--- config.mk ---
export PLATFORM = asap7
export DESIGN_NAME = pc_fetch_stage
export DESIGN_NICKNAME = d
export VERILOG_FILES = /design/src/rtl/cpu_pkg.sv /design/src/rtl/pc_next_mux.sv /design/src/rtl/pc_fetch_stage.sv
export SDC_FILE = /design/constraint.sdc
export NUM_CORES = 1
export LEC_CHECK = 0
export ABC_AREA = 1
export BUFFER_PORTS_ARGS = -buffer_cell BUFx2_ASAP7_75t_R
export CELL_PAD_IN_SITES_DETAIL_PLACEMENT = 2
export CELL_PAD_IN_SITES_GLOBAL_PLACEMENT = 2
export CORE_MARGIN = 2
export CORE_UTILIZATION = 30
export CORNER = TC
export CTS_BUF_LIST = BUFx16f_ASAP7_75t_R
export DETAILED_ROUTE_END_ITERATION = 8
export PLACE_DENSITY_LB_ADDON = 0.08
export SYNTH_ARGS = -nofsm -noshare
export SYNTH_HDL_FRONTEND = slang
export SYNTH_HIERARCHICAL = 1
export SYNTH_MINIMUM_KEEP_SIZE = 0
export SYNTH_SLANG_ARGS = --single-unit
--- constraint.sdc ---
# times in ps, capacitances in fF
create_clock -name clk -period 760 [get_ports clk]
set_clock_uncertainty 10 [all_clocks]
set_input_delay 38 -clock clk [delete_from_list [all_inputs] [get_ports clk]]
set_output_delay 38 -clock clk [all_outputs]
set_load 2 [all_outputs]
--- src/rtl/cpu_pkg.sv ---
// Shared CPU definitions: PCSrc encodings, exception vectors
// and the sequential PC increment helper.
package cpu_pkg;

    localparam logic [2:0] PCSRC_SEQ = 3'b000;
    localparam logic [2:0] PCSRC_BR  = 3'b001;
    localparam logic [2:0] PCSRC_J   = 3'b010;
    localparam logic [2:0] PCSRC_JR  = 3'b011;
    localparam logic [2:0] PCSRC_IRQ = 3'b100;
    localparam logic [2:0] PCSRC_EXC = 3'b101;

    localparam logic [31:0] RESET_VEC_DEF = 32'h8000_0000;
    localparam logic [31:0] IRQ_VEC_DEF   = 32'h8000_0004;
    localparam logic [31:0] EXC_VEC_DEF   = 32'h8000_0008;

    localparam logic [31:0] NOP_INSTR = 32'h0;

    // Bit 31 is the kernel flag; increment never carries into it.
    function automatic logic [31:0] pc_inc(input logic [31:0] pc);
        return {pc[31], pc[30:0] + 31'd4};
    endfunction

endpackage

--- src/rtl/pc_next_mux.sv ---
// Combinational next-PC priority selector for the fetch stage.
// Also reports whether an ID-stage redirect was accepted.
module pc_next_mux
    import cpu_pkg::*;
#(
    parameter logic [31:0] IRQ_VEC = IRQ_VEC_DEF,
    parameter logic [31:0] EXC_VEC = EXC_VEC_DEF
) (
    input  logic [31:0] pc,
    input  logic [3:0]  pc_region,
    input  logic        ifid_valid,
    input  logic [2:0]  pc_src,
    input  logic [25:0] jt,
    input  logic [31:0] jr_target,
    input  logic        branch_taken,
    input  logic [31:0] branch_target,
    input  logic        stall,
    output logic [31:0] pc_next,
    output logic        id_redirect
);

    always_comb begin
        pc_next     = pc_inc(pc);
        id_redirect = 1'b0;
        if (branch_taken) begin
            pc_next = branch_target;
        end else if (stall) begin
            pc_next = pc;
        end else if (ifid_valid) begin
            case (pc_src)
                PCSRC_J: begin
                    pc_next     = {pc_region, jt, 2'b00};
                    id_redirect = 1'b1;
                end
                PCSRC_JR: begin
                    pc_next     = jr_target;
                    id_redirect = 1'b1;
                end
                PCSRC_IRQ: begin
                    pc_next     = IRQ_VEC;
                    id_redirect = 1'b1;
                end
                PCSRC_EXC: begin
                    pc_next     = EXC_VEC;
                    id_redirect = 1'b1;
                end
                default: ;
            endcase
        end
    end

endmodule

--- src/rtl/pc_fetch_stage.sv ---
// Instruction-fetch stage: PC register, imem address and the
// IF/ID pipeline register with branch/redirect flushing.
module pc_fetch_stage
    import cpu_pkg::*;
#(
    parameter logic [31:0] RESET_VEC = RESET_VEC_DEF,
    parameter logic [31:0] IRQ_VEC   = IRQ_VEC_DEF,
    parameter logic [31:0] EXC_VEC   = EXC_VEC_DEF
) (
    input  logic        clk,
    input  logic        reset,
    input  logic [2:0]  pc_src,
    input  logic [25:0] jt,
    input  logic [31:0] jr_target,
    input  logic        branch_taken,
    input  logic [31:0] branch_target,
    input  logic        stall,
    output logic [31:0] imem_addr,
    input  logic [31:0] imem_data,
    output logic [31:0] ifid_instr,
    output logic [31:0] ifid_pc_plus4,
    output logic        ifid_valid,
    output logic        flush_idex,
    output logic        kernel_mode
);

    logic [31:0] pc;
    logic [31:0] pc_next;
    logic        id_redirect;

    pc_next_mux #(
        .IRQ_VEC(IRQ_VEC),
        .EXC_VEC(EXC_VEC)
    ) u_mux (
        .pc           (pc),
        .pc_region    (ifid_pc_plus4[31:28]),
        .ifid_valid   (ifid_valid),
        .pc_src       (pc_src),
        .jt           (jt),
        .jr_target    (jr_target),
        .branch_taken (branch_taken),
        .branch_target(branch_target),
        .stall        (stall),
        .pc_next      (pc_next),
        .id_redirect  (id_redirect)
    );

    always_ff @(posedge clk) begin
        if (reset) begin
            pc            <= RESET_VEC;
            ifid_instr    <= NOP_INSTR;
            ifid_pc_plus4 <= 32'h0;
            ifid_valid    <= 1'b0;
        end else begin
            pc <= pc_next;
            if (branch_taken) begin
                ifid_instr    <= NOP_INSTR;
                ifid_pc_plus4 <= branch_target + 32'd4;
                ifid_valid    <= 1'b0;
            end else if (stall) begin
                ifid_instr    <= ifid_instr;
                ifid_pc_plus4 <= ifid_pc_plus4;
                ifid_valid    <= ifid_valid;
            end else if (id_redirect) begin
                // Squash the wrong-path word fetched behind the redirect.
                ifid_instr <= NOP_INSTR;
                ifid_valid <= 1'b0;
            end else begin
                ifid_instr    <= imem_data;
                ifid_pc_plus4 <= pc_inc(pc);
                ifid_valid    <= 1'b1;
            end
        end
    end

    assign imem_addr   = pc;
    assign flush_idex  = branch_taken;
    assign kernel_mode = ifid_pc_plus4[31];

endmodule

---- After elaboration in Yosys (flattened, before gate mapping) ----
Cells that the tools add are included.
storage, ports and cells
  bits of input ports ..................... 129
  flip-flop bits (word level) ............. 97
  output and inout bits ................... 99
operators by class
  equal/unequal tests ..................... 6
  multiplexer cells ....................... 13
  reductions and logical operators ........ 6
  $add $sub $neg .......................... 2
operators by type and width
  kind                   number
  $mux 32                7
  $pmux 32 s4            1
  $add 32x3->32 const B  1
  $add 31x3->31 const B  1
  $eq 3x2->1 const B     2
  $eq 3x3->1 const B     2
  $mux 1                 5
  $reduce_bool 5->1      1
  $ne 2x2->1 const B     2
  $reduce_or 4->1        1
  $reduce_and 3->1       1
  $reduce_and 2->1       1
  $reduce_bool 2->1      1
  $reduce_or 2->1        1

---- Longest topological paths before layout ----
Gate-level depths: netlist of run 1.
  word-level depth ........................ 9
  gate-level depth with buffers ........... 11
  gate-level depth less buffers ........... 10

---- By module ----
The synthesis of run 1 kept the hierarchy.
modules (own cells, without submodules)
  module          instances  area each (µm²)  cells an instance
  pc_fetch_stage  1          84.389           718
  pc_next_mux     1          40.839           414

---- Worst setup path before layout of run 1 ----
OpenSTA, ideal clock, no wires.
  path kind ............................... input to register
  start point ............................. in branch_taken
  end point ............................... reg ifid_pc_plus4[27]
  setup time .............................. 21.6 ps
  path buffers ............................ 3
  arrival time ............................ 297.5 ps
  data required time ...................... 728.4 ps
  slack ................................... 430.9 ps
  stages on the path ...................... 10
  path through ............................ BUFx2 -> INVx1 -> BUFx2 -> AND3x1 -> NOR2x1 -> NOR2x1 -> INVx1 -> BUFx2 -> OAI21x1 -> AOI21x1
on the way
  longest elaborated chain between the ends .. 3
  elaborated cells on any way between the ends .. 5
ends and longest elaborated chain
  element                     RTL line              RTL
  start: declaration          pc_fetch_stage.sv:15  input logic branch_taken,
  $mux 1                      pc_next_mux.sv:25     if (branch_taken) begin
  via id_redirect             pc_fetch_stage.sv:29  logic id_redirect;
  $ne 2x2->1 (no line)        n/a
  $reduce_and 2->1 (no line)  n/a
  end signal: assignment      pc_fetch_stage.sv:58  ifid_pc_plus4 <= branch_target + 32'd4;
  end signal: assignment      pc_fetch_stage.sv:62  ifid_pc_plus4 <= ifid_pc_plus4;
  end signal: assignment      pc_fetch_stage.sv:70  ifid_pc_plus4 <= pc_inc(pc);
  end: declaration            pc_fetch_stage.sv:21  output logic [31:0] ifid_pc_plus4,
The timed path passes the listed nets, and every way through them passes these cells.
A chain may end at the register's enable or synchronous reset.

---- Worst setup path after layout of run 1 ----
  start point ............................. reg ifid_valid
  end point ............................... reg ifid_pc_plus4[20]
on the way
  longest elaborated chain between the ends .. 5
ends and longest elaborated chain
  element                     RTL line              RTL
  start: declaration          pc_fetch_stage.sv:22  output logic ifid_valid,
  start signal: assignment    pc_fetch_stage.sv:63  ifid_valid <= ifid_valid;
  $mux 1                      pc_next_mux.sv:29     end else if (ifid_valid) begin
  $mux 1                      pc_next_mux.sv:27     end else if (stall) begin
  $mux 1                      pc_next_mux.sv:25
  via id_redirect             pc_fetch_stage.sv:29
  $ne 2x2->1 (no line)        n/a
  $reduce_and 2->1 (no line)  n/a
The timed path passes the listed nets, and every way through them passes these cells.

==> results.md, run 1 <==
* Relative slew slack at 18.7%
* Post-route ant nets at 0
* Pwr Density at 3090 mW/mm²
* Reg2Reg Setup Slack at 392 ps
* R2R cell count at 9
* DRC at 0
* WS Path Type: reg2reg
* Largest net degree at the start of global routing at 62
* Area share of fa/ha/maj cells after synthesis at 0%
* Die area at 597 µm²
* DP Worst Slack at 355 ps
* Async S/R FF share, synth at 0%
* Syn Nets at 1261
* First-pass GRT wire length at 6190 µm
* Die height at 24.4 µm
* Total number of vias at 10400
* VDD IR-drop max at 1260 µV
* Skew-Pair Late Insertion Delay at 50 ps
* Critical R2R Launch: ifid_valid
* GRT Util Overall at 8.54%
* Critical path required time at 788 ps
* Area delta synth->final at 16.6%
* Combinational family with the most area after synthesis: simple AND/OR/NAND/NOR gates
* Fin nets at 1449
* M4 routed WL at 343 µm
* CTS buffer count at 9
* Post-CTS Setup Inserts at 0
* Post-CTS sizing at 0
* I/O pin count at 228
* Max Fclk at 2720 MHz
* Longest Clk Path Bufs at 2
* Starting DRT DRC Count at 104
* Critical path capture point type: flip-flop
* # Max-Cap Violations at 0
* HP Start: imem_data[0]
* Chip width at 24.4 µm
* Dominant synthesized flop cell: DFFHQNx1
* DR vias/cell at 7.05
* Root cell of the clock tree: BUFx16f
* # setup viols final at 0
* DPL Wire Length at 3530 µm
* Critical path fanouts, max at 42
* WHS at 10.6 ps
* CTS tree: built
* Min cycle time layout at 368 ps
* Startpoint Class: flip-flop
* Global route overflow at 0
* Worst setup margin at 392 ps
* # clock sinks at 97
* Sequential cell area at 28.3 µm²
* Status: finished, final reports clean
* Routed wire length on M3 at 1710 µm
* Avg WL per Cell at 2.91 µm
* Share of cells above drive strength 1 at 32.4%
* Vias in the first global route at 9806
* Fin. max-slew vios at 0
* Final worst path period share at 48.5%
* Routability cong. at 0.573
* H-Tree Depth at 3
* Yosys warns at 33
* Worst Hold Path EP: ifid_instr[0]
* RSZ-0062 raised after global routing: no
* WHS Path Cells at 3
* Synth Area per Inst at 0.111 µm²
* Antenna Cells at 0
* Synth unique cells at 35
* Leakage at 0.116 µW
* DR pass1 iterations at 4
* Final Hold Fails at 0
* CTS Hold Bufs at 0
* Fin area at 146 µm²
* M2 wire length at 1980 µm
* Initial Util at 30.4%
* # rows at 75
* Final TNS setup at 0 ps
* Synth Register Bits at 97
* Simple-Gate Fraction of Synth Area at 35.5%
* Hold Crit Class: in2reg
* RR Endpoint: ifid_pc_plus4[20]
* Crit path arrival time at 397 ps
* Worst slew pin tran at 260 ps
* Final Power at 451 µW
* Number of port buffers at 227
* Area after DPL at 142 µm²
* Multi-input logic area at 85.4 µm²
* Seq/Total Area, Yosys at 22.6%
* Final WL at 4290 µm
* Fill cells at 2619
* Clock transition at path regs at 14 ps
* Post-synthesis instance area at 125 µm²
* Core area at 412 µm²
* Compound-Gate Fraction of Synth Area at 29.4%
* Gate Count Post-Synth at 1132
* Xor/xnor share of the synthesized area at 3.33%
[how the worst max path moves through the flow]
stage,from,end,slack [ps],cells past startpoint
global route,ifid_valid,ifid_pc_plus4[20],375,9
CTS,ifid_valid,ifid_pc_plus4[19],394,9
floorplan,branch_taken,ifid_pc_plus4[27],431,10
global placement,stall,ifid_pc_plus4[30],359,10
detailed placement,stall,ifid_pc_plus4[19],355,11
finish,ifid_valid,ifid_pc_plus4[20],392,9
[where the power goes]
| group | internal (µW) | switching (µW) | leakage, µW |
|---|---|---|---|
| Sequential | 162 | 6.48 | 0.0218 |
| Clock | 86.4 | 70.3 | 0.00537 |
| Combinational | 51.7 | 73.5 | 0.0889 |
| Total | 300 | 150 | 0.116 |
[flip-flops by register name (all words and copies together) (netlist names)]
| register | cells |
|---|---|
| ifid_pc_plus4 | 32 |
| imem_addr | 32 |
| ifid_instr | 32 |
| ifid_valid | 1 |
[synthesized netlist by cell type, drive strengths merged, types with 5 or more instances]
cell type | number | area (µm²)
AND2 | 79 | 7.03
AND3 | 55 | 4.81
OR2 | 6 | 0.525
NOR3 | 11 | 1.76
AOI221 | 5 | 1.02
OA21 | 33 | 3.37
DFFHQN | 97 | 28.3
NAND2 | 163 | 15.0
XOR2 | 17 | 2.73
AND4 | 5 | 0.510
OAI21 | 59 | 6.88
INV | 149 | 6.60
AOI21 | 96 | 11.2
AO22 | 39 | 5.12
BUF | 59 | 4.93
AO21 | 75 | 6.56
NOR2 | 140 | 12.8
AOI22 | 12 | 1.75
NAND3 | 8 | 1.28
OR3 | 8 | 0.700
XNOR2 | 9 | 1.44
[critical path: stages, from the launching register on]
cell and delay (ps):
DFFHQNx1 48, INVx1 40, AND2x2 39, AND3x1 29
NOR2x1 16, NOR2x1 22, BUFx3 62, AOI21x1 29
NAND2x1 22, AOI21x1 11
[layout by cell type, fill, tap and decap left out, types with 9 or more instances in the layout]
cell type,n
BUFx2,227
NAND2x1,150
INVx1,141
NOR2x1,131
DFFHQNx1,97
AOI21x1,96
AND2x2,77
AO21x1,75
OAI21x1,59
AND3x1,55
AO22x1,39
OA21x2,33
XOR2x2,17
NAND2x2,13
AOI22x1,12
NOR3x1,11
NOR2x2,9
XNOR2x2,9
BUFx16f,9
BUFx3,9
[metal layers]
metal	vias up	share of wire [%]	global-route usage (%)
M1	4055	-	-
M2	5744	46	21.0
M3	459	40	14.5
M4	142	8.0	3.37
M5	0	6.0	3.19
M6	0	0	0
M7	-	0	0
[cells by family (layout without fill, tap and decap cells)]
group | count (synthesis) | after routing
AND/OR/NAND/NOR | 475 | 475
flip-flops | 97 | 97
AO/OA/AOI/OAI | 326 | 326
buffers and inverters | 208 | 401
XOR/XNOR | 26 | 26
[cell type report]
class	instances	share of cell area, %
multi-input combinational	827	58.5
sequential	97	19.4
timing repair buffer	236	11.9
inverter	149	4.55
tap	150	3.00
clock buffer	9	1.98
clock inverter	7	0.729
[through the flow]
stage / std cells / utilization, %
floorplan: 1132 / -
global placement: 1459 / 34.5
detailed placement: 1459 / 34.5
CTS: 1475 / 35.4
global route: 1475 / 35.4
finish: 1475 / 35.4
Power figures use the tool's default switching activity.
==> run 2: changes to the inputs <==
- clock period: 760 -> 315 ps (I/O delays scaled with it)
==> results.md, run 2 (synthesis gave the netlist of run 1 again) <==
* Status: finished, final reports clean
* I/O pin count at 228
* CTS buffer count at 9
* Worst slew pin tran at 207 ps
* H-Tree Depth at 3
* # clock sinks at 97
* Number of port buffers at 227
* Initial Util at 30.4%
* Startpoint Class: flip-flop
* WP buf/inv at 2
* Vias in the first global route at 10400
* R2R cell count at 10
* WS Path Type: reg2reg
* Fin. max-slew vios at 0
* HP Start: branch_target[24]
* Longest Clk Path Bufs at 2
* Total number of vias at 10800
* Hold Crit Class: in2reg
* DR pass1 iterations at 4
* Most frequent cells in the layout: BUFx2 (277), NAND2x1 (150), INVx1 (139)
* DPL Wire Length at 3670 µm
* Routability cong. at 0.577
* Most common cell after layout, fill and taps aside: BUFx2
* Critical R2R Launch: imem_addr[4]
* Crit path cell chain: INVx1 -> INVx1 -> NOR2x1 -> NAND2x2 -> NOR2x2 -> NAND2x1 -> AND2x2 -> OAI21x1 -> AOI21x1 -> AND2x2
* Critical path fanouts, max at 4
* VDD IR-drop max at 3030 µV
* Reg2Reg Setup Slack at 16 ps
* DRC at 0
* Clock transition at path regs at 14 ps
* Final TNS setup at 0 ps
* Die height at 24.4 µm
* # setup viols final at 0
* Global route overflow at 0
* Chip width at 24.4 µm
* Worst Hold Path EP: imem_addr[24]
* Leakage at 0.130 µW
* Antenna Cells at 0
* Min cycle time layout at 299 ps
* Relative slew slack at 35.3%
* Post-route ant nets at 0
* Critical path capture point type: flip-flop
* First-pass GRT wire length at 6480 µm
* Final std cells w/o fill at 1589
* Share of cells above drive strength 1 at 37.9%
* Placed cells at 1521
* Fin nets at 1563
* Max Fclk at 3350 MHz
* Root cell of the clock tree: BUFx16f
* GRT Util Overall at 8.89%
* # rows at 75
* RSZ-0062 raised after global routing: no
* Skew-Pair Late Insertion Delay at 51 ps
* DR vias/cell at 6.81
* Final WL at 4490 µm
* Die area at 597 µm²
* Pwr Density at 7260 mW/mm²
* Crit path arrival time at 328 ps
* WHS Path Cells at 4
* Slowest-stage cell, CP: DFFHQNx1
* Largest net degree at the start of global routing at 55
* Starting DRT DRC Count at 112
* CTS tree: built
* Crit path max-delay family: simple AND/OR/NAND/NOR gates
* Final Hold Fails at 0
* # Max-Cap Violations at 0
* Critical path required time at 344 ps
* Post-CTS sizing at 0
* Area delta synth->final at 24.4%
* Avg WL per Cell at 2.83 µm
* Final worst path period share at 94.9%
* RR Endpoint: imem_addr[21]
* CP peak stage delay at 55 ps
* Core area at 412 µm²
-- run 2: power by group --
part | internal [µW] | leakage, µW | switching [µW] | total, µW
registers | 391 | 0.0218 | 11.5 | 403
clock network | 212 | 0.00560 | 177 | 389
logic | 149 | 0.103 | 191 | 341
-- run 2: metal layers --
layer  vias to the layer above  global-route usage, %  wire length [µm]
M6                           0                      0                 0
M5                           6                   2.86               240
M7                           -                      0                 0
M2                        5937                   22.1              2040
M1                        4283                      -                 -
M4                         137                   3.24               359
M3                         455                   15.5              1860
-- run 2: final cells by class --
cell class / count / area (µm²)
fill: 2749 / 256
multi-input combinational: 827 / 85.4
sequential: 97 / 28.3
timing repair buffer: 350 / 27.2
inverter: 149 / 6.68
tap: 150 / 4.37
clock buffer: 9 / 2.89
clock inverter: 7 / 0.991
-- run 2: what timing repair did --
action                                  CTS  global route
hold buffers                             50             0
setup buffers                             0             2
endpoints found under the setup margin    0             4
hold endpoints to repair                 47             0
-- run 2: worst max path at each step --
stage,startpoint,endpoint,depth (start not counted)
final,imem_addr[4],imem_addr[21],10
after global routing,imem_addr[4],imem_addr[21],10
after CTS,imem_addr[3],imem_addr[14],10
after detailed placement,imem_addr[3],imem_addr[14],10
after global placement,imem_addr[3],imem_addr[14],10
after floorplan,imem_addr[9],imem_addr[30],10
-- run 2: metrics by stage --
stage	total power [µW]	worst slack, ps	area (µm²)	hold WS, ps	utilization [%]
finish	1130	16.1	156	4.38	37.8
global placement	744	14.5	148	42.3	35.9
detailed placement	745	10.3	148	42.9	35.9
floorplan	629	0.745	125	15.0	-
CTS	1140	11.3	156	0.0595	37.8
global route	1170	0.485	156	1.00	37.8
-- run 2: tightest hold or removal path: stages --
cell     delay [ps]
BUFx2            22
NOR2x1           14
AOI21x1           8
AND2x2           19
==> run 3: changes to the inputs <==
- CORE_MARGIN: 2 -> not set
- CORE_UTILIZATION: 30 -> 31
- SKIP_LAST_GASP: not set -> 1
==> results.md, run 3 (synthesis gave the netlist of run 1 again) <==
* Status: finished, final reports clean
* Core area at 400 µm²
* I/O pin count at 228
* Reg2Reg Setup Slack at 14 ps
* Post-route ant nets at 0
* Post-CTS Setup Inserts at 0
* Critical R2R Launch: imem_addr[6]
* DR pass1 iterations at 4
* Number of port buffers at 227
* Min cycle time layout at 301 ps
* GRT Util Overall at 10.3%
* Die height at 22.1 µm
* Clk network pwr share at 36.2%
* Register share of total power at 34.8%
* Comb pwr share at 29.0%
* Hold Crit Class: in2reg
* Crit path cell chain: INVx2 -> NAND2x1 -> NOR2x1 -> NAND2x2 -> NOR2x2 -> INVx1 -> AO21x1 -> NAND2x1 -> AOI21x1 -> AND2x2
* Sw Pwr at 370 µW
* Critical path capture point type: flip-flop
* Fin nets at 1553
* Largest net degree at the start of global routing at 55
* Total number of vias at 10700
* H-Tree Depth at 3
* Global route overflow at 0
* Leakage at 0.130 µW
* Critical path fanouts, max at 7
* DRC at 0
* Startpoint Class: flip-flop
* WS Path Type: reg2reg
* Clock transition at path regs at 16 ps
* Critical path required time at 341 ps
* Final TNS setup at 0 ps
* Slowest-stage cell, CP: DFFHQNx1
* VDD IR-drop max at 3070 µV
* Starting DRT DRC Count at 104
* # rows at 74
* Critical Path Start: imem_addr[6]
* Routability cong. at 0.569
* Most frequent CP cell: NAND2x1
* Final std cells w/o fill at 1576
* Initial Util at 31.3%
* Skew-Pair Late Insertion Delay at 51 ps
* RSZ-0062 raised after global routing: no
* Crit path arrival time at 327 ps
* CP peak stage delay at 58 ps
* RR Endpoint: imem_addr[14]
* Placed cells at 1514
* Avg WL per Cell at 2.63 µm
* Longest Clk Path Bufs at 2
* CTS buffer count at 9
* Most frequent cells in the layout: BUFx2 (274), NAND2x1 (149), INVx1 (139)
* CTS tree: built
* Pwr Density at 7450 mW/mm²
* # setup viols final at 0
* DPL Wire Length at 3400 µm
* Root cell of the clock tree: BUFx16f
* Worst slew pin tran at 181 ps
* Chip width at 22.1 µm
* Max Fclk at 3320 MHz
* Final Hold Fails at 0
* Relative slew slack at 43.5%
* Final WL at 4150 µm
* R2R cell count at 10
* Switching part of the total at 32.0%
* WHS Path Cells at 4
* DR vias/cell at 6.77
* Sequential cell area at 28.3 µm²
* Vias in the first global route at 10500
* Final worst path period share at 95.6%
* # Max-Cap Violations at 0
* Antenna Cells at 0
* Setup crit end: imem_addr[14]
* Internal power at 787 µW
* Area delta synth->final at 24.0%
* Most common cell after layout, fill and taps aside: BUFx2
* # clock sinks at 97
* Die area at 488 µm²
* First-pass GRT wire length at 6140 µm
* Fill cells at 2648
* Share of cells above drive strength 1 at 37.5%
* Multi-input logic area at 85.5 µm²
* Fin. max-slew vios at 0
==> run 3: cell types whose count changed in the layout (fill, tap and decap cells not counted), sizes merged <==
cell | before | now
BUF | 359 | 351
INV | 155 | 152
==> run 3: worst min-delay path by stage <==
stage	start	endpoint	slack [ps]
finish	imem_data[0]	ifid_instr[0]	4
global route	imem_data[0]	ifid_instr[0]	2
CTS	imem_data[4]	ifid_instr[4]	0.1
detailed placement	imem_data[4]	ifid_instr[4]	43
global placement	imem_data[13]	ifid_instr[13]	42
floorplan	reset	ifid_pc_plus4[2]	15
==> run 3: worst max-delay path, delay by kind of cell, from the launching register on <==
family                 cells  cell delay [ps]
buffers and inverters      2               41
AO/OA/AOI/OAI              2               32
flip-flops                 1               58
AND/OR/NAND/NOR            6              141
==> run 3: layout make-up <==
class | count | area share [%]
Inverter | 149 | 4.30
Sequential cell | 97 | 18.2
Clock inverter | 4 | 0.432
Clock buffer | 11 | 2.27
Multi-Input combinational cell | 827 | 55.0
Tap cell | 148 | 2.78
Timing Repair Buffer | 340 | 17.0
==> run 3: stage by stage <==
stage	setup slack, ps	hold WS, ps	util, %	instance area [µm²]	total power [µW]
after floorplan	0.745	15.0	-	125	629
after global placement	7.58	42.4	36.9	148	740
after detailed placement	8.01	42.8	36.9	148	742
after CTS	12.2	0.118	38.8	155	1160
after global routing	1.67	2.18	38.8	155	1190
final	14.0	3.91	38.8	155	1160
==> run 3: per-layer routing <==
layer / global-route usage, % / wire length [µm] / share of wire [%]
M3: 18.9 / 1790 / 43
M2: 26.0 / 1940 / 47
M6: 0 / 0 / 0
M4: 2.85 / 262 / 6.3
M5: 2.75 / 154 / 3.7
M7: 0 / 0 / 0
==> run 3: power by group through the flow <==
stage,sequential [µW],combinational [µW],clock (µW)
5_1_grt,404,355,434
3_5_place_dp,413,328,0
4_1_cts,404,339,422
3_3_place_gp,413,327,0
6_report,403,336,418
2_1_floorplan,415,214,0
==> run 3: repair_timing <==
action	in CTS	in global routing
setup endpoints to repair	0	2
hold buffers	47	0
endpoints found under the hold margin	45	0
gates resized for setup	0	1
